`src/rtl/bpsk_pkg.sv`:
```
// bpsk_pkg: constants and helpers shared by the BPSK demodulator and
// the matching modulator.
//   midscale()  - offset-binary zero level for a given sample width
//   acc_width() - correlator width that cannot overflow over one symbol
//   BIT_PHASE0 / BIT_PHASE180 - bit polarity per carrier phase
package bpsk_pkg;

  localparam logic BIT_PHASE0   = 1'b1;
  localparam logic BIT_PHASE180 = 1'b0;

  function automatic int midscale(input int bits);
    return 1 << (bits - 1);
  endfunction

  // Product of two signed (bits+1) values needs 2*bits+2 bits; summing
  // samples*cycles of them adds log2 of that count.
  function automatic int acc_width(input int bits, input int samples, input int cycles);
    return 2 * bits + 2 + $clog2(samples * cycles);
  endfunction

endpackage

```
`src/rtl/sine_lut.sv`:
```
// sine_lut: combinational carrier reference shared with the transmit path.
// One carrier period spans SAMPLES phase steps; each half period is a
// parabolic approximation of a sine lobe, offset binary around midscale.
// Ports:
//   in  - phase index, log2(SAMPLES) bits
//   out - reference amplitude, BITS bits, offset binary
module sine_lut
  import bpsk_pkg::*;
#(
  parameter int SAMPLES = 512,
  parameter int BITS    = 12
) (
  input  logic [$clog2(SAMPLES)-1:0] in,
  output logic [BITS-1:0]            out
);

  localparam int PW   = $clog2(SAMPLES);
  localparam int HALF = SAMPLES / 2;
  localparam int MW   = 2 * PW + BITS + 2;
  // 4*peak, so that u*(HALF-u) at u=HALF/2 maps exactly to the peak
  localparam logic [MW-1:0] PEAK4 = MW'(4 * (midscale(BITS) - 1));

  logic [MW-1:0]   u;
  logic [MW-1:0]   v;
  logic [MW-1:0]   amp_full;
  logic [BITS-1:0] amp;
  logic [BITS-1:0] mid;

  always_comb begin
    u        = MW'(in[PW-2:0]);
    v        = u * (MW'(HALF) - u);
    amp_full = (v * PEAK4) >> (2 * (PW - 1));
    amp      = BITS'(amp_full);
    mid      = BITS'(midscale(BITS));
    out      = in[PW-1] ? (mid - amp) : (mid + amp);
  end

endmodule

```
`src/rtl/bpsk_demod.sv`:
```
// bpsk_demod: coherent BPSK integrate-and-dump receiver.
// Each accepted ADC sample is correlated against the local sine_lut
// reference; products are summed over CYCLES_PER_SYMBOL carrier periods
// and one hard decision plus the signed correlation is emitted per symbol.
// Ports:
//   clk, rst      - clock, synchronous active-high reset
//   sample_valid  - one sample accepted per cycle when high
//   sample        - ADC sample, offset binary
//   sync          - restarts symbol/phase alignment, drops the partial symbol
//   bit_valid     - one-cycle pulse per decided symbol
//   bit_out       - decision (1 = carrier phase 0)
//   corr          - signed correlation of the completed symbol
module bpsk_demod
  import bpsk_pkg::*;
#(
  parameter int SAMPLES           = 512,
  parameter int BITS              = 12,
  parameter int CYCLES_PER_SYMBOL = 4,
  parameter int ACC_W             = acc_width(BITS, SAMPLES, CYCLES_PER_SYMBOL)
) (
  input  logic                    clk,
  input  logic                    rst,
  input  logic                    sample_valid,
  input  logic [BITS-1:0]         sample,
  input  logic                    sync,
  output logic                    bit_valid,
  output logic                    bit_out,
  output logic signed [ACC_W-1:0] corr
);

  localparam int PW  = $clog2(SAMPLES);
  localparam int CW  = (CYCLES_PER_SYMBOL > 1) ? $clog2(CYCLES_PER_SYMBOL) : 1;
  localparam int SW  = BITS + 1;
  localparam int PRW = 2 * BITS + 2;
  localparam logic [PW-1:0]        PHASE_MAX  = PW'(SAMPLES - 1);
  localparam logic [CW-1:0]        PERIOD_MAX = CW'(CYCLES_PER_SYMBOL - 1);
  localparam logic signed [SW-1:0] MID_S      = SW'(midscale(BITS));

  logic [PW-1:0]           phase;
  logic [PW-1:0]           phase_eff;
  logic [CW-1:0]           period;
  logic [CW-1:0]           period_eff;
  logic                    last_eff;
  logic [BITS-1:0]         lut;

  logic                    a_valid;
  logic                    a_last;
  logic signed [SW-1:0]    a_s;
  logic signed [SW-1:0]    a_r;
  logic                    b_valid;
  logic                    b_last;
  logic signed [PRW-1:0]   b_p;
  logic signed [ACC_W-1:0] acc;
  logic signed [ACC_W-1:0] acc_sum;

  // A sample arriving together with sync is the first of the new symbol,
  // so the counters it sees (and the LUT address) are forced to zero.
  always_comb begin
    phase_eff  = sync ? '0 : phase;
    period_eff = sync ? '0 : period;
    last_eff   = (phase_eff == PHASE_MAX) && (period_eff == PERIOD_MAX);
    acc_sum    = acc + ACC_W'(b_p);
  end

  sine_lut #(
    .SAMPLES (SAMPLES),
    .BITS    (BITS)
  ) u_lut (
    .in  (phase_eff),
    .out (lut)
  );

  // Phase/period counters and stage A
  always_ff @(posedge clk) begin
    if (rst) begin
      phase   <= '0;
      period  <= '0;
      a_valid <= 1'b0;
      a_last  <= 1'b0;
      a_s     <= '0;
      a_r     <= '0;
    end else begin
      a_valid <= sample_valid;
      a_last  <= sample_valid & last_eff;
      a_s     <= $signed({1'b0, sample}) - MID_S;
      a_r     <= $signed({1'b0, lut}) - MID_S;
      if (sample_valid) begin
        phase <= phase_eff + PW'(1);
        if (phase_eff == PHASE_MAX)
          period <= (period_eff == PERIOD_MAX) ? '0 : period_eff + CW'(1);
        else
          period <= period_eff;
      end else if (sync) begin
        phase  <= '0;
        period <= '0;
      end
    end
  end

  // Stage B: product. sync kills whatever is in A, including a last sample.
  always_ff @(posedge clk) begin
    if (rst) begin
      b_valid <= 1'b0;
      b_last  <= 1'b0;
      b_p     <= '0;
    end else begin
      b_valid <= a_valid & ~sync;
      b_last  <= a_last;
      b_p     <= PRW'(a_s) * PRW'(a_r);
    end
  end

  // Integrate and dump. The dump clears acc on the same edge that consumes
  // the last product, so the next symbol's first product adds to zero.
  always_ff @(posedge clk) begin
    if (rst) begin
      acc       <= '0;
      bit_valid <= 1'b0;
      bit_out   <= 1'b0;
      corr      <= '0;
    end else begin
      bit_valid <= 1'b0;
      if (sync) begin
        acc <= '0;
      end else if (b_valid) begin
        if (b_last) begin
          corr      <= acc_sum;
          bit_out   <= acc_sum[ACC_W-1] ? BIT_PHASE180 : BIT_PHASE0;
          bit_valid <= 1'b1;
          acc       <= '0;
        end else begin
          acc <= acc_sum;
        end
      end
    end
  end

endmodule

```
`config.mk`:
```
export PLATFORM = ihp-sg13g2
export DESIGN_NAME = bpsk_demod
export DESIGN_NICKNAME = d
export VERILOG_FILES = /design/src/rtl/bpsk_pkg.sv /design/src/rtl/sine_lut.sv /design/src/rtl/bpsk_demod.sv
export SDC_FILE = /design/constraint.sdc
export NUM_CORES = 1
export LEC_CHECK = 0
export ABC_CLOCK_PERIOD_IN_PS = 13900
export BUFFER_PORTS_ARGS = -buffer_cell sg13g2_buf_2
export CAP_MARGIN = 20
export CORE_ASPECT_RATIO = 1.75
export CORE_UTILIZATION = 25
export DETAILED_ROUTE_END_ITERATION = 12
export MAX_ROUTING_LAYER = Metal4
export PLACE_DENSITY_LB_ADDON = 0.3
export SYNTH_ARGS = -nofsm -noshare
export SYNTH_HDL_FRONTEND = slang
export SYNTH_HIERARCHICAL = 1
export SYNTH_SLANG_ARGS = --single-unit
```
`constraint.sdc`:
```
create_clock -name clk -period 13.9 [get_ports clk]
set_input_delay 2.085 -clock clk [delete_from_list [all_inputs] [get_ports clk]]
set_output_delay 2.085 -clock clk [all_outputs]
set_load 0.01 [all_outputs]
```
Yosys cells after proc, flatten, opt, wreduce, memory -nomap -nowiden
Cells that the tools add are included.

Add/sub/neg operators: 8. Multipliers: 3. Equality and inequality tests: 2. Mux-type cells: 10. Bitwise logic cells: 4. Reductions and logical operators: 4.

Operator list (count): adder 37 x 26 -> 37 bit (1); two-way mux 37 bit (1); multiplier 32 x 11 -> 26 bit (second input constant) (1); multiplier 8 x 32 -> 32 bit (1); multiplier 13 x 13 -> 26 bit (1); subtractor 12 x 12 -> 13 bit (second input constant) (2); two-way mux 9 bit (2); adder 12 bit (first input constant) (1); two-way mux 12 bit (1); subtractor 12 bit (first input constant) (1); subtractor 9 x 8 -> 10 bit (first input constant) (1); adder 9 x 1 -> 9 bit (second input constant) (1); equality test 9 bit (second input constant) (1); two-way mux 2 bit (4); AND reduction 3 bit (1); OR reduction 3 bit (1); adder 2 x 1 -> 2 bit (second input constant) (1); AND 1 bit (2); equality test 2 bit (second input constant) (1); two-way mux 1 bit (2); NOT 1 bit (2); OR reduction 2 bit (1); logical AND 1 bit (1).

Bits in registers: 143. Input port bits: 16. Output and inout bits: 39. Word-level logic and storage cells: 44.

Depth between registers and ports, before layout
Gate-level depths: netlist of the first run.

Word-level depth: 7. Gate-level depth with buffers: 43. Gate-level depth less buffers: 28.

Modules after synthesis
Netlist of the first run, hierarchy kept.

By module, submodules not included: bpsk_demod (instances 1, cells each 2329, area each 28375.9 um^2, sequential area each 6809.4 um^2); sine_lut (instances 1, cells each 1563, area each 16120.7 um^2, sequential area each 0.0 um^2).

Worst setup path before layout of the first run
No wires, ideal clock.

Path type: input to register. Start: input sync. End: register a_r[6]. Library setup time: 0.124 ns. Data arrival time: 6.530 ns. Required time: 13.776 ns. Setup slack: 7.245 ns. Stages on the path: 41. Buffers on the path: 13. Cells stage by stage: buf_1 buf_1 nor2b_1 buf_4 buf_16 or2_1 buf_4 nor2_1 a221oi_1 buf_2 a21o_1 and3_1 buf_4 or4_1 nand4_1 buf_4 xnor2_1 buf_8 [5 not listed] a21o_1 buf_1 mux2_1 nor4_1 xor2_1 nand3_1 buf_4 o21ai_1 a221oi_1 a21oi_2 o21ai_1 or3_1 a21oi_1 or4_1 buf_2 a21oi_2 xnor2_1 nor2b_1.

Cells in the longest elaborated chain, start to end: 7. Elaborated cells on any way between the ends: 8. Classes of those cells: 4 x add/sub; 2 x mul; 2 x mux.

Ends and longest elaborated chain: from (decl) (line bpsk_demod.sv:25) `input logic sync,`; two-way mux 9 bit (*); via phase_eff[1] (line bpsk_demod.sv:40) `logic [PW-1:0] phase_eff;`; subtractor 9 x 8 -> 10 bit (line sine_lut.sv:31) `v = u * (MW'(HALF) - u);`; multiplier 8 x 32 -> 32 bit (*) (line sine_lut.sv:31); multiplier 32 x 11 -> 26 bit (*) (line sine_lut.sv:32) `amp_full = (v * PEAK4) >> (2 * (PW - 1));`; adder 12 bit / subtractor 12 bit (equally long branches) (line sine_lut.sv:35) `out = in[PW-1] ? (mid - amp) : (mid + amp);`; two-way mux 12 bit (*) (line sine_lut.sv:35); via lut[6] (line bpsk_demod.sv:44) `logic [BITS-1:0] lut;`; subtractor 12 x 12 -> 13 bit (*) (line bpsk_demod.sv:86) `a_r <= $signed({1'b0, lut}) - MID_S;`; to (signal assigned) (line bpsk_demod.sv:86); to (decl) (line bpsk_demod.sv:49) `logic signed [SW-1:0] a_r;`.

The timed path passes the listed nets; every way through them passes the cells marked *. A chain may end at the register's enable or synchronous reset.

Worst setup path after layout of the first run
Same ends and word-level chain as after synthesis.

==> results of run 1 <==
-- power breakdown --
group	switching (mW)	internal (mW)
logic	0.254	0.163
clock network	0.198	0.513
registers	0.0184	0.566
total	0.470	1.24
-- cells in the final DEF, fill, tap and decap left out, types with 55 or more instances in the layout --
cell type / netlist / layout
sg13g2_nand2_1: 497 / 497
sg13g2_and2_1: 92 / 92
sg13g2_buf_1: 276 / 281
sg13g2_a22oi_1: 139 / 139
sg13g2_xor2_1: 115 / 115
sg13g2_nor2_1: 381 / 381
sg13g2_nor2b_1: 111 / 111
sg13g2_inv_1: 102 / 113
sg13g2_nand4_1: 55 / 55
sg13g2_nand2b_1: 89 / 89
sg13g2_or2_1: 65 / 65
sg13g2_a221oi_1: 78 / 78
sg13g2_xnor2_1: 398 / 398
sg13g2_a21o_1: 88 / 88
sg13g2_tiehi: 1 / 139
sg13g2_dfrbpq_1: 139 / 139
sg13g2_nand3_1: 103 / 103
sg13g2_a21oi_1: 282 / 282
sg13g2_o21ai_1: 403 / 403
sg13g2_nor3_1: 93 / 93
-- cells in the mapped netlist, types with 2 or more instances --
| cell type | count |
|---|---|
| sg13g2_nand2b_1 | 89 |
| sg13g2_a21oi_2 | 12 |
| sg13g2_nor3_1 | 93 |
| sg13g2_and4_1 | 15 |
| sg13g2_inv_2 | 2 |
| sg13g2_a21o_2 | 2 |
| sg13g2_buf_2 | 81 |
| sg13g2_xnor2_1 | 398 |
| sg13g2_or2_1 | 65 |
| sg13g2_xor2_1 | 115 |
| sg13g2_buf_1 | 276 |
| sg13g2_nor3_2 | 3 |
| sg13g2_mux2_1 | 38 |
| sg13g2_nand2b_2 | 3 |
| sg13g2_inv_1 | 102 |
| sg13g2_buf_4 | 48 |
| sg13g2_buf_16 | 5 |
| sg13g2_a21oi_1 | 282 |
| sg13g2_a21o_1 | 88 |
| sg13g2_nand3_1 | 103 |
| sg13g2_nor4_2 | 2 |
| sg13g2_nand2_2 | 6 |
| sg13g2_or3_1 | 21 |
| sg13g2_nor4_1 | 26 |
| sg13g2_nor2b_1 | 111 |
| sg13g2_nand3b_1 | 18 |
| sg13g2_or4_1 | 9 |
| sg13g2_nor2_1 | 381 |
| sg13g2_o21ai_1 | 403 |
| sg13g2_and2_1 | 92 |
| sg13g2_nand4_1 | 55 |
| sg13g2_dfrbpq_1 | 139 |
| sg13g2_nor2_2 | 8 |
| sg13g2_a22oi_1 | 139 |
| sg13g2_nand2_1 | 497 |
| sg13g2_buf_8 | 59 |
| sg13g2_a221oi_1 | 78 |
| sg13g2_and3_1 | 25 |
-- cell families (layout without fill, tap and decap cells) --
logic type                after synthesis  after routing  share of synthesized area (%)
and+or+nand+nor                      1624           1624                           30.9
AOI/OAI and AO/OA                    1004           1004                           22.9
buffers and inverters                 573            499                           12.6
xor gates and xnor gates              513            513                           16.7
DFF                                   139            139                           15.3
muxes                                  38             38                           1.55
other                                   1            141                         0.0163
-- final cells by class --
cell class / count / area, um2
Clock buffer: 49 / 2220
Timing Repair Buffer: 335 / 2530
Inverter: 104 / 570
Antenna cell: 2 / 10.9
Clock inverter: 11 / 59.9
Sequential cell: 139 / 6810
Fill cell: 12700 / 132000
Multi-Input combinational cell: 3179 / 32100
Tie cell: 139 / 1010
-- stage by stage --
| step | utilization [%] | instances | worst slack (ps) | cell area, um2 | hold WS (ps) |
|---|---|---|---|---|---|
| 5_1_grt | 25.6 | 3956 | 5380 | 45300 | 265 |
| 6_report | 25.6 | 3958 | 5730 | 45300 | 254 |
| 3_5_place_dp | 24.3 | 3896 | 5460 | 43000 | 249 |
| 2_1_floorplan | - | 4030 | 7250 | 45500 | 244 |
| 3_3_place_gp | 24.3 | 3896 | 5500 | 43000 | 253 |
| 4_1_cts | 25.6 | 3956 | 5960 | 45300 | 256 |
-- registers in the layout (all words and copies together) (netlist names), 2 cells and up --
register,cells
acc,37
b_p,24
a_s,12
period,2
a_r,12
corr,37
phase,9
-- worst reg2reg max path, delay by kind of cell (launching register included) --
| kind | cells | stage delay, ps |
|---|---|---|
| AOI/OAI and AO/OA | 8 | 1370 |
| xor gates and xnor gates | 10 | 2220 |
| buffers and inverters | 4 | 880 |
| DFF | 1 | 250 |
| and+or+nand+nor | 10 | 1790 |
-- how the worst min path moves through the flow --
stage          slack (ps)  cells after the start    start      end
3_5_place_dp          250                      1  a_valid  b_valid
5_1_grt               260                      1   a_last   b_last
6_report              250                      1  a_valid  b_valid
4_1_cts               260                      1  a_valid  b_valid
2_1_floorplan         240                      1  a_valid  b_valid
3_3_place_gp          250                      1   a_last   b_last
-- per-layer routing --
layer / routed length (um) / up-vias / track usage (%)
Metal4: 13100 / 0 / 1.18
Metal5: 0 / - / -
Metal1: - / 13100 / -
Metal3: 36400 / 1395 / 7.61
Metal2: 68600 / 12400 / 21.1
==> impl_table.tex, run 1 <==
\begin{tabular}{lr}
\hline
Metric & Value \\
\hline
\multicolumn{2}{l}{\textbf{Outcome}} \\
\quad Run status & complete, but fails checks \\
\quad Failing checks & max-fanout violations \\
\multicolumn{2}{l}{\textbf{Setup path}} \\
\quad Worst R2R Path Depth & 32 \\
\quad Crit Reg-Reg Startpoint & phase[1] \\
\quad Capturing point of the worst reg2reg path & a\_r[6] \\
\quad Cell seen most often among critical-path stages & sg13g2\_xnor2\_1 \\
\quad R2R Setup Slk & approximately 7300 ps \\
\quad CP max-delay cell & sg13g2\_xnor2\_1 \\
\quad Largest driver fanout on the critical path & 8 \\
\quad Buf/Inv on CP & 5 \\
\quad Critical path endpoint & a\_r[6] \\
\quad Worst Path Class, Setup & in -> reg \\
\quad Crit. Startpoint & sync \\
\quad Gate family responsible for the most delay along the worst path & XOR/XNOR gates \\
\quad Maximum single-stage delay on the critical path & approximately 400 ps \\
\quad Count of cell instances traversed by the critical path & 33 \\
\quad Worst path arrival time & 8380 ps \\
\quad Worst EP required & around 14000 ps \\
\quad Capturing element type of the critical path & register \\
\quad Type of origin of the critical path & input pin \\
\multicolumn{2}{l}{\textbf{Clocking}} \\
\quad Hold-fix buffers at CTS & 0 \\
\quad Number of clock buffers inserted by TritonCTS & 49 \\
\quad CTS max path bufs & 3 \\
\quad Clock latency of the later-clocked register in the worst-skew pair & $\sim$330 ps \\
\quad Number of gates given a new drive strength after cts & 0 \\
\quad Clock Tree Root & sg13g2\_buf\_16 \\
\quad H-tree depth reported by CTS & 5 \\
\quad Clock Sinks & 139 \\
\quad Clock tree from TritonCTS & done \\
\quad Post-CTS Setup Bufs & 0 \\
\quad Clk pin slew, worst setup/hold paths & around 20 ps \\
\multicolumn{2}{l}{\textbf{Global routing}} \\
\quad Pin count of the biggest net entering global routing & 17 \\
\quad Global-route usage over all layers & 9.78\% \\
\quad Number of global-route vias before repair & roughly 24k \\
\quad Global route total overflow & 0 \\
\quad Number of antenna violations at the first check in global routing & 0 \\
\quad First-pass GRT wire length & roughly 170000 um \\
\multicolumn{2}{l}{\textbf{Routing}} \\
\quad Routed len/inst & between 20 and 30 um \\
\quad ANT nets after route & 0 \\
\quad Via density per instance & 6.81 \\
\quad Vias after detailed routing & roughly 27k \\
\quad Detailed-router iteration count before antenna repair & 6 \\
\quad Final wirelength & between 100000 and 150000 um \\
\quad DRC violation count after routing & 0 \\
\quad Initial DRC Count & 2586 \\
\multicolumn{2}{l}{\textbf{Power}} \\
\quad Peak VDD IR & between 1000 and 1500 uV \\
\quad Final total power & roughly 1.7 mW \\
\quad Total power density per cell area & 38.0 nW/um2 \\
\quad Lkg Pwr & roughly 8300 nW \\
\multicolumn{2}{l}{\textbf{STA}} \\
\quad Final critical delay including setup and external delays & 8170 ps \\
\quad Unrepaired setup endpoints after global routing & false \\
\quad Final Cycle Share & about 59\% \\
\quad Achievable frequency & 0.122 GHz \\
\quad Worst slew margin relative to its limit & $\sim$70\% \\
\quad Worst-Margin Slew & 711 ps \\
\quad Final count of pins violating max slew & 0 \\
\quad Number of max-fanout violations in the final report & 1 \\
\quad Sum Neg Setup Slack & 0 ps \\
\quad Setup clock skew after layout & about 39 ps \\
\quad Count of final hold-check violations & 0 \\
\quad Final setup violation count & 0 \\
\multicolumn{2}{l}{\textbf{Finish}} \\
\quad Post-synthesis to final-layout area growth & 1.73\% \\
\quad NumNets Final & 3963 \\
\quad Share of final-layout standard cells stronger than drive strength 1 & under 10\% \\
\multicolumn{2}{l}{\textbf{Synth}} \\
\quad Yosys reg bits & $\sim$140 \\
\quad Synth area leaders & sg13g2\_dfrbpq\_1, sg13g2\_xnor2\_1, sg13g2\_o21ai\_1 \\
\quad Number of distinct library cells after synthesis & slightly above 40 \\
\quad Post-synthesis cell type with the largest combined area & sg13g2\_dfrbpq\_1 \\
\quad Syn. warnings & 4 \\
\quad Syn\_area\_per\_cell & 11.4 um2 \\
\quad Top cell type's share of synthesized area & between 10\% and 20\% \\
\quad Combined area of all synthesized cells & between 40000 and 50000 um2 \\
\quad Synth Flop Type & sg13g2\_dfrbpq\_1 \\
\quad Post-synthesis cell count & approximately 4k \\
\quad Share of the yosys chip area belonging to registers & between 10\% and 20\% \\
\multicolumn{2}{l}{\textbf{Die}} \\
\quad Number of cell rows & $\sim$150 \\
\quad Initial core utilization & roughly 25\% \\
\quad Height of the chip & slightly below 600 um \\
\quad Die span in x & 354 um \\
\quad Area inside the core boundary & roughly 180000 um2 \\
\quad Tap cell instance count & 0 \\
\quad Boundary Pins & 55 \\
\quad Die area & between 200000 and 250000 um2 \\
\multicolumn{2}{l}{\textbf{Place}} \\
\quad HPWL after DPL & between 90000 and 100000 um \\
\quad Final weighted congestion in routability-driven placement & between 0.6 and 0.7 \\
\quad Count of input and output buffers & 54 \\
\multicolumn{2}{l}{\textbf{Min path}} \\
\quad Type of the tightest min-delay check & reg -> reg \\
\multicolumn{2}{l}{\textbf{Flow run}} \\
\quad Max-capacitance violation count & 0 \\
\hline
\end{tabular}
(Power assumes the default switching activity.)
==> run 2, diff against run 1 <==
ABC_CLOCK_PERIOD_IN_PS = 7750   (was 13900)
clock period = 7.75 ns   (was 13.9 ns; I/O delays follow)
==> impl_table.tex, run 2 (synthesis results as in run 1) <==
\begin{tabular}{lr}
\hline
Metric & Value \\
\hline
\multicolumn{2}{l}{\textbf{Finish}} \\
\quad Registers with the most flip-flops & acc (37), corr (37), b\_p (24) (unchanged) \\
\quad Share of final-layout standard cells stronger than drive strength 1 & 3.77\% (was 3.61\%) \\
\quad Commonest non-fill, non-tap cell in the layout & sg13g2\_nand2\_1 (unchanged) \\
\quad NumNets Final & 3991 (was 3963) \\
\quad Commonest non-fill, non-tap cells in the layout & sg13g2\_nand2\_1, sg13g2\_o21ai\_1, sg13g2\_xnor2\_1 (unchanged) \\
\quad Final-layout fill cell count & 12.7k (about the same) \\
\quad Post-synthesis to final-layout area growth & 2.21\% (was 1.73\%) \\
\quad \# diodes & 0 (was 2) \\
\multicolumn{2}{l}{\textbf{Routing}} \\
\quad DRC violation count after routing & 0 (unchanged) \\
\quad ANT nets after route & 0 (unchanged) \\
\quad Detailed-router iteration count before antenna repair & 5 (was 6) \\
\quad Final wirelength & 118000 um (about the same) \\
\quad Routed len/inst & 29.7 um (was 29.8 um) \\
\quad Vias after detailed routing & 27.0k (was 26.9k) \\
\quad Via density per instance & 6.77 (was 6.81) \\
\quad Initial DRC Count & 2355 (was 2586) \\
\multicolumn{2}{l}{\textbf{Setup path}} \\
\quad Buf/Inv on CP & 4 (was 5) \\
\quad Maximum single-stage delay on the critical path & 540 ps (was 410 ps) \\
\quad Worst EP required & 7920 ps (was 14100 ps) \\
\quad Worst Path Class, Setup & in -> reg (unchanged) \\
\quad Worst path arrival time & 7170 ps (was 8380 ps) \\
\quad Cell seen most often among critical-path stages & sg13g2\_xnor2\_1 (unchanged) \\
\quad CP max-delay cell & sg13g2\_nor2b\_1 (was sg13g2\_xnor2\_1) \\
\quad R2R Setup Slk & 1370 ps (was 7270 ps) \\
\quad Largest driver fanout on the critical path & 8 (unchanged) \\
\quad Gate family responsible for the most delay along the worst path & simple AND/OR/NAND/NOR gates (was XOR/XNOR gates) \\
\quad Capturing element type of the critical path & register (unchanged) \\
\quad Type of origin of the critical path & input pin (unchanged) \\
\multicolumn{2}{l}{\textbf{STA}} \\
\quad Final setup violation count & 0 (unchanged) \\
\quad Sum Neg Setup Slack & 0 ps (unchanged) \\
\quad Achievable frequency & around 0.14 GHz \\
\quad Unrepaired setup endpoints after global routing & false (unchanged) \\
\quad Worst slew margin relative to its limit & 72.7\% (was 71.6\%) \\
\quad Worst-Margin Slew & 684 ps (was 711 ps) \\
\quad Setup clock skew after layout & 39.6 ps (was 38.5 ps) \\
\quad Final critical delay including setup and external delays & approximately 7000 ps \\
\quad Final Cycle Share & about nine tenths \\
\quad Number of max-fanout violations in the final report & 1 (unchanged) \\
\quad Count of final hold-check violations & 0 (unchanged) \\
\quad Final count of pins violating max slew & 0 (unchanged) \\
\multicolumn{2}{l}{\textbf{Clocking}} \\
\quad Clock tree from TritonCTS & done (unchanged) \\
\quad Clock Sinks & 139 (unchanged) \\
\quad Number of gates given a new drive strength after cts & 0 (unchanged) \\
\quad Clock Tree Root & sg13g2\_buf\_16 (unchanged) \\
\quad Clk pin slew, worst setup/hold paths & 20 ps (about the same) \\
\quad Number of clock buffers inserted by TritonCTS & 49 (unchanged) \\
\quad CTS max path bufs & 3 (unchanged) \\
\quad Clock latency of the later-clocked register in the worst-skew pair & 330 ps (about the same) \\
\quad H-tree depth reported by CTS & 5 (unchanged) \\
\quad Post-CTS Setup Bufs & 0 (unchanged) \\
\quad Hold-fix buffers at CTS & 0 (unchanged) \\
\multicolumn{2}{l}{\textbf{Global routing}} \\
\quad First-pass GRT wire length & 175000 um (was 173000 um) \\
\quad Global route total overflow & 0 (unchanged) \\
\quad Number of antenna violations at the first check in global routing & 0 (unchanged) \\
\quad Number of global-route vias before repair & 24.2k (was 23.7k) \\
\quad Global-route usage over all layers & 9.87\% (was 9.78\%) \\
\quad Pin count of the biggest net entering global routing & 17 (unchanged) \\
\multicolumn{2}{l}{\textbf{Die}} \\
\quad Number of cell rows & 147 (unchanged) \\
\quad Area inside the core boundary & 177000 um2 (unchanged) \\
\quad Boundary Pins & 55 (unchanged) \\
\quad Height of the chip & 593 um (unchanged) \\
\quad Die span in x & 354 um (unchanged) \\
\quad Initial core utilization & 25.2\% (unchanged) \\
\quad Die area & 210000 um2 (unchanged) \\
\quad Tap cell instance count & 0 (unchanged) \\
\multicolumn{2}{l}{\textbf{Min path}} \\
\quad Type of the tightest min-delay check & reg -> reg (unchanged) \\
\multicolumn{2}{l}{\textbf{Flow run}} \\
\quad Max-capacitance violation count & 0 (unchanged) \\
\multicolumn{2}{l}{\textbf{Power}} \\
\quad Switch Pwr & 0.844 mW (was 0.470 mW) \\
\quad Switching power share of the total & 27.4\% (was 27.3\%) \\
\quad Total power density per cell area & 67.7 nW/um2 (was 38.0 nW/um2) \\
\quad Register share of total power & 34.0\% (about the same) \\
\quad Lkg Pwr & 8320 nW (was 8330 nW) \\
\quad Cell internal pwr & 2.23 mW (was 1.24 mW) \\
\quad Peak VDD IR & 3000 uV (was 1270 uV) \\
\quad Share of total power in the clock network & 41.7\% (was 41.8\%) \\
\quad Final total power & 3.08 mW (was 1.72 mW) \\
\quad Fraction of power consumed by combinational cells & 24.3\% (about the same) \\
\multicolumn{2}{l}{\textbf{Outcome}} \\
\quad Run status & complete, but fails checks (unchanged) \\
\quad Failing checks & max-fanout violations (unchanged) \\
\multicolumn{2}{l}{\textbf{Place}} \\
\quad HPWL after DPL & 99100 um (about the same) \\
\quad Count of input and output buffers & 54 (unchanged) \\
\quad Final weighted congestion in routability-driven placement & 0.724 (was 0.655) \\
\hline
\end{tabular}
run 2: changes by cell type in the layout (fill, tap and decap cells not counted), sizes merged:
cell       previous run  this run
antennanp             2         0
buf                 384       412
run 2: metal layers:
layer   global-route usage (%)  vias to the layer above  share of wire [%]  wire (um)
Metal4                   0.725                        0                 10      12300
Metal2                    21.7                    12400                 59      69500
Metal1                       -                    13200                  -          -
Metal3                    7.73                     1400                 31      36500
Metal5                       -                        -                  0          0
run 2: path summary, 6_finish.rpt:
check | depth (start not counted) | startpoint | endpoint
setup / recovery | 32 | sync | a_r[6]
hold / removal | 1 | period[1] | a_last
setup reg to reg | 30 | phase[4] | a_r[6]
hold reg to reg | 1 | period[1] | a_last
run 2: per-stage QoR:
step / instances / hold slack, ps / cell area [um2] / utilization [%] / worst slack, ps
floorplan: 4030 / 244 / 45500 / - / 2020
global placement: 3924 / 256 / 43200 / 24.4 / 577
detailed placement: 3924 / 255 / 43200 / 24.4 / 596
CTS: 3984 / 108 / 45500 / 25.7 / 1060
global route: 3984 / 283 / 45500 / 25.7 / 416
finish: 3984 / 268 / 45500 / 25.7 / 752
run 2: power by group through the flow:
stage	combinational (mW)	clock, mW	sequential [mW]
final	0.748	1.29	1.05
after detailed placement	0.745	0	1.05
after global routing	0.831	1.37	1.05
after floorplan	0.672	0	1.03
after global placement	0.740	0	1.05
after CTS	0.748	1.32	1.05
run 2: area by class of cell:
type	count	area (um2)	area share, %
clock inverters	11	59.9	0.132
flip-flops and latches	139	6810	15.0
repair buffers	363	2750	6.05
multi-input cells	3179	32100	70.5
clock buffers	49	2220	4.89
tie cells	139	1010	2.22
inverters	104	570	1.25
==> run 3, diff against run 2 <==
ABC_CLOCK_PERIOD_IN_PS = 6900   (was 7750)
clock period = 6.9 ns   (was 7.75 ns; I/O delays follow)
==> impl_table.tex, run 3 (synthesis results as in run 1) <==
\begin{tabular}{lr}
\hline
Metric & Value \\
\hline
\multicolumn{2}{l}{\textbf{STA}} \\
\quad Count of final hold-check violations & 0 (unchanged) \\
\quad Final setup violation count & 0 (unchanged) \\
\quad Worst slew margin relative to its limit & 70.9\% (was 72.7\%) \\
\quad Final Cycle Share & between 90\% and 100\% \\
\quad Final count of pins violating max slew & 0 (unchanged) \\
\quad Sum Neg Setup Slack & 0 ps (unchanged) \\
\quad Achievable frequency & 0.155 GHz \\
\quad Final critical delay including setup and external delays & about 6400 ps \\
\quad Setup clock skew after layout & 36.7 ps (was 39.6 ps) \\
\quad Worst-Margin Slew & 729 ps (was 684 ps) \\
\quad Number of max-fanout violations in the final report & 1 (unchanged) \\
\quad Unrepaired setup endpoints after global routing & false (unchanged) \\
\multicolumn{2}{l}{\textbf{Setup path}} \\
\quad Type of origin of the critical path & input pin (unchanged) \\
\quad Capturing point of the worst reg2reg path & a\_r[6] (unchanged) \\
\quad Worst EP required & 7080 ps (was 7920 ps) \\
\quad CP max-delay cell & sg13g2\_xnor2\_1 (was sg13g2\_nor2b\_1) \\
\quad Worst Path Class, Setup & in -> reg (unchanged) \\
\quad Worst R2R Path Depth & 29 (was 30) \\
\quad Capturing element type of the critical path & register (unchanged) \\
\quad Largest driver fanout on the critical path & 8 (unchanged) \\
\quad Maximum single-stage delay on the critical path & 370 ps (was 540 ps) \\
\quad Crit Reg-Reg Startpoint & phase[0] (was phase[4]) \\
\quad R2R Setup Slk & 1050 ps (was 1370 ps) \\
\quad Worst path arrival time & 6610 ps (was 7170 ps) \\
\multicolumn{2}{l}{\textbf{Finish}} \\
\quad Final design utilization & 25.9\% (was 25.7\%) \\
\quad NumNets Final & 4025 (was 3991) \\
\quad Commonest non-fill, non-tap cell in the layout & sg13g2\_nand2\_1 (unchanged) \\
\quad Commonest non-fill, non-tap cells in the layout & sg13g2\_nand2\_1, sg13g2\_o21ai\_1, sg13g2\_xnor2\_1 (unchanged) \\
\quad \# diodes & 0 (unchanged) \\
\quad Post-route cell area & 45800 um2 (was 45500 um2) \\
\quad Registers with the most flip-flops & acc (37), corr (37), b\_p (24) (unchanged) \\
\quad Share of final-layout standard cells stronger than drive strength 1 & 4.28\% (was 3.77\%) \\
\quad Post-synthesis to final-layout area growth & 2.88\% (was 2.21\%) \\
\quad Non-filler instance count after layout & 4018 (was 3984) \\
\multicolumn{2}{l}{\textbf{Routing}} \\
\quad Initial DRC Count & 2298 (was 2355) \\
\quad Vias after detailed routing & 26.8k (was 27.0k) \\
\quad ANT nets after route & 0 (unchanged) \\
\quad DRC violation count after routing & 0 (unchanged) \\
\quad Routed len/inst & 29.4 um (was 29.7 um) \\
\quad Final wirelength & 118000 um (about the same) \\
\quad Via density per instance & 6.67 (was 6.77) \\
\quad Detailed-router iteration count before antenna repair & 5 (unchanged) \\
\multicolumn{2}{l}{\textbf{Die}} \\
\quad Tap cell instance count & 0 (unchanged) \\
\quad Area inside the core boundary & 177000 um2 (unchanged) \\
\quad Die area & 210000 um2 (unchanged) \\
\quad Boundary Pins & 55 (unchanged) \\
\quad Die span in x & 354 um (unchanged) \\
\quad Initial core utilization & 25.2\% (unchanged) \\
\quad Height of the chip & 593 um (unchanged) \\
\quad Number of cell rows & 147 (unchanged) \\
\multicolumn{2}{l}{\textbf{Place}} \\
\quad Post-detailed-placement cell area & 43500 um2 (was 43200 um2) \\
\quad Count of input and output buffers & 54 (unchanged) \\
\quad HPWL after DPL & 99800 um (was 99100 um) \\
\quad Final weighted congestion in routability-driven placement & 0.658 (was 0.724) \\
\quad Placed instance count & 3958 (was 3924) \\
\multicolumn{2}{l}{\textbf{Global routing}} \\
\quad Global route total overflow & 0 (unchanged) \\
\quad Number of global-route vias before repair & 23.9k (was 24.2k) \\
\quad First-pass GRT wire length & 174000 um (was 175000 um) \\
\quad Number of antenna violations at the first check in global routing & 0 (unchanged) \\
\quad Global-route usage over all layers & 9.87\% (about the same) \\
\quad Pin count of the biggest net entering global routing & 17 (unchanged) \\
\multicolumn{2}{l}{\textbf{Min path}} \\
\quad Number of cells traversed by the worst hold path & 1 (unchanged) \\
\quad Launch instance of the worst min-delay path & a\_last (was period[1]) \\
\quad Endpoint of the worst hold path & b\_last (was a\_last) \\
\quad Type of the tightest min-delay check & reg -> reg (unchanged) \\
\multicolumn{2}{l}{\textbf{Outcome}} \\
\quad Failing checks & max-fanout violations (unchanged) \\
\quad Run status & complete, but fails checks (unchanged) \\
\multicolumn{2}{l}{\textbf{Power}} \\
\quad Total power density per cell area & 75.8 nW/um2 (was 67.7 nW/um2) \\
\quad Peak VDD IR & 8620 uV (was 3000 uV) \\
\quad Lkg Pwr & 8310 nW (was 8320 nW) \\
\multicolumn{2}{l}{\textbf{Flow run}} \\
\quad Max-capacitance violation count & 0 (unchanged) \\
\multicolumn{2}{l}{\textbf{Clocking}} \\
\quad Clock Sinks & 139 (unchanged) \\
\quad Number of clock buffers inserted by TritonCTS & 49 (unchanged) \\
\quad Clock Tree Root & sg13g2\_buf\_16 (unchanged) \\
\quad Clk pin slew, worst setup/hold paths & 20 ps (about the same) \\
\quad Clock tree from TritonCTS & done (unchanged) \\
\quad H-tree depth reported by CTS & 5 (unchanged) \\
\quad Clock latency of the later-clocked register in the worst-skew pair & 340 ps (was 330 ps) \\
\quad Post-CTS Setup Bufs & 0 (unchanged) \\
\quad CTS max path bufs & 3 (unchanged) \\
\quad Hold-fix buffers at CTS & 0 (unchanged) \\
\quad Number of gates given a new drive strength after cts & 0 (unchanged) \\
\hline
\end{tabular}
run 3: per-stage QoR:
step                      setup WS, ps  hold slack [ps]  total power [mW]
after global placement             276              250              2.02
after CTS                          644              250              3.50
after global routing               104              264              3.65
final                              465              254              3.47
after floorplan                   1300              244              1.91
after detailed placement           202              248              2.03
run 3: layout make-up:
type / count / area [um2]
fill: 12600 / 131000
multi-input combinational: 3179 / 32100
clock inverter: 11 / 59.9
clock buffer: 49 / 2220
tie: 139 / 1010
inverter: 104 / 570
timing repair buffer: 397 / 3050
sequential: 139 / 6810
run 3: worst max path at each step:
stage | from | end | slack [ps]
2_1_floorplan | sync | a_r[6] | 1300
3_3_place_gp | sync | a_r[6] | 280
3_5_place_dp | sync | a_r[6] | 200
4_1_cts | sync | a_r[6] | 640
5_1_grt | sync | a_r[6] | 100
6_report | sync | a_r[6] | 460
run 3: where the power goes:
group	total, mW	internal, mW	switching [mW]
clock	1.45	1.03	0.407
sequential	1.18	1.14	0.0360
combinational	0.847	0.334	0.513
run 3: critical path: cells and delay by family:
kind	cells	cell delay, ps
AND/OR/NAND/NOR	13	2470
AO/OA/AOI/OAI	10	1780
XOR/XNOR	4	870
multiplexers	1	180
buffers and inverters	2	270
run 3: metal layers:
| layer | global-route usage [%] | up-vias | wire, um |
|---|---|---|---|
| Metal1 | - | 13300 | - |
| Metal2 | 21.4 | 12200 | 67900 |
| Metal3 | 7.65 | 1336 | 36300 |
| Metal4 | 1.09 | 0 | 13700 |
| Metal5 | - | - | 0 |
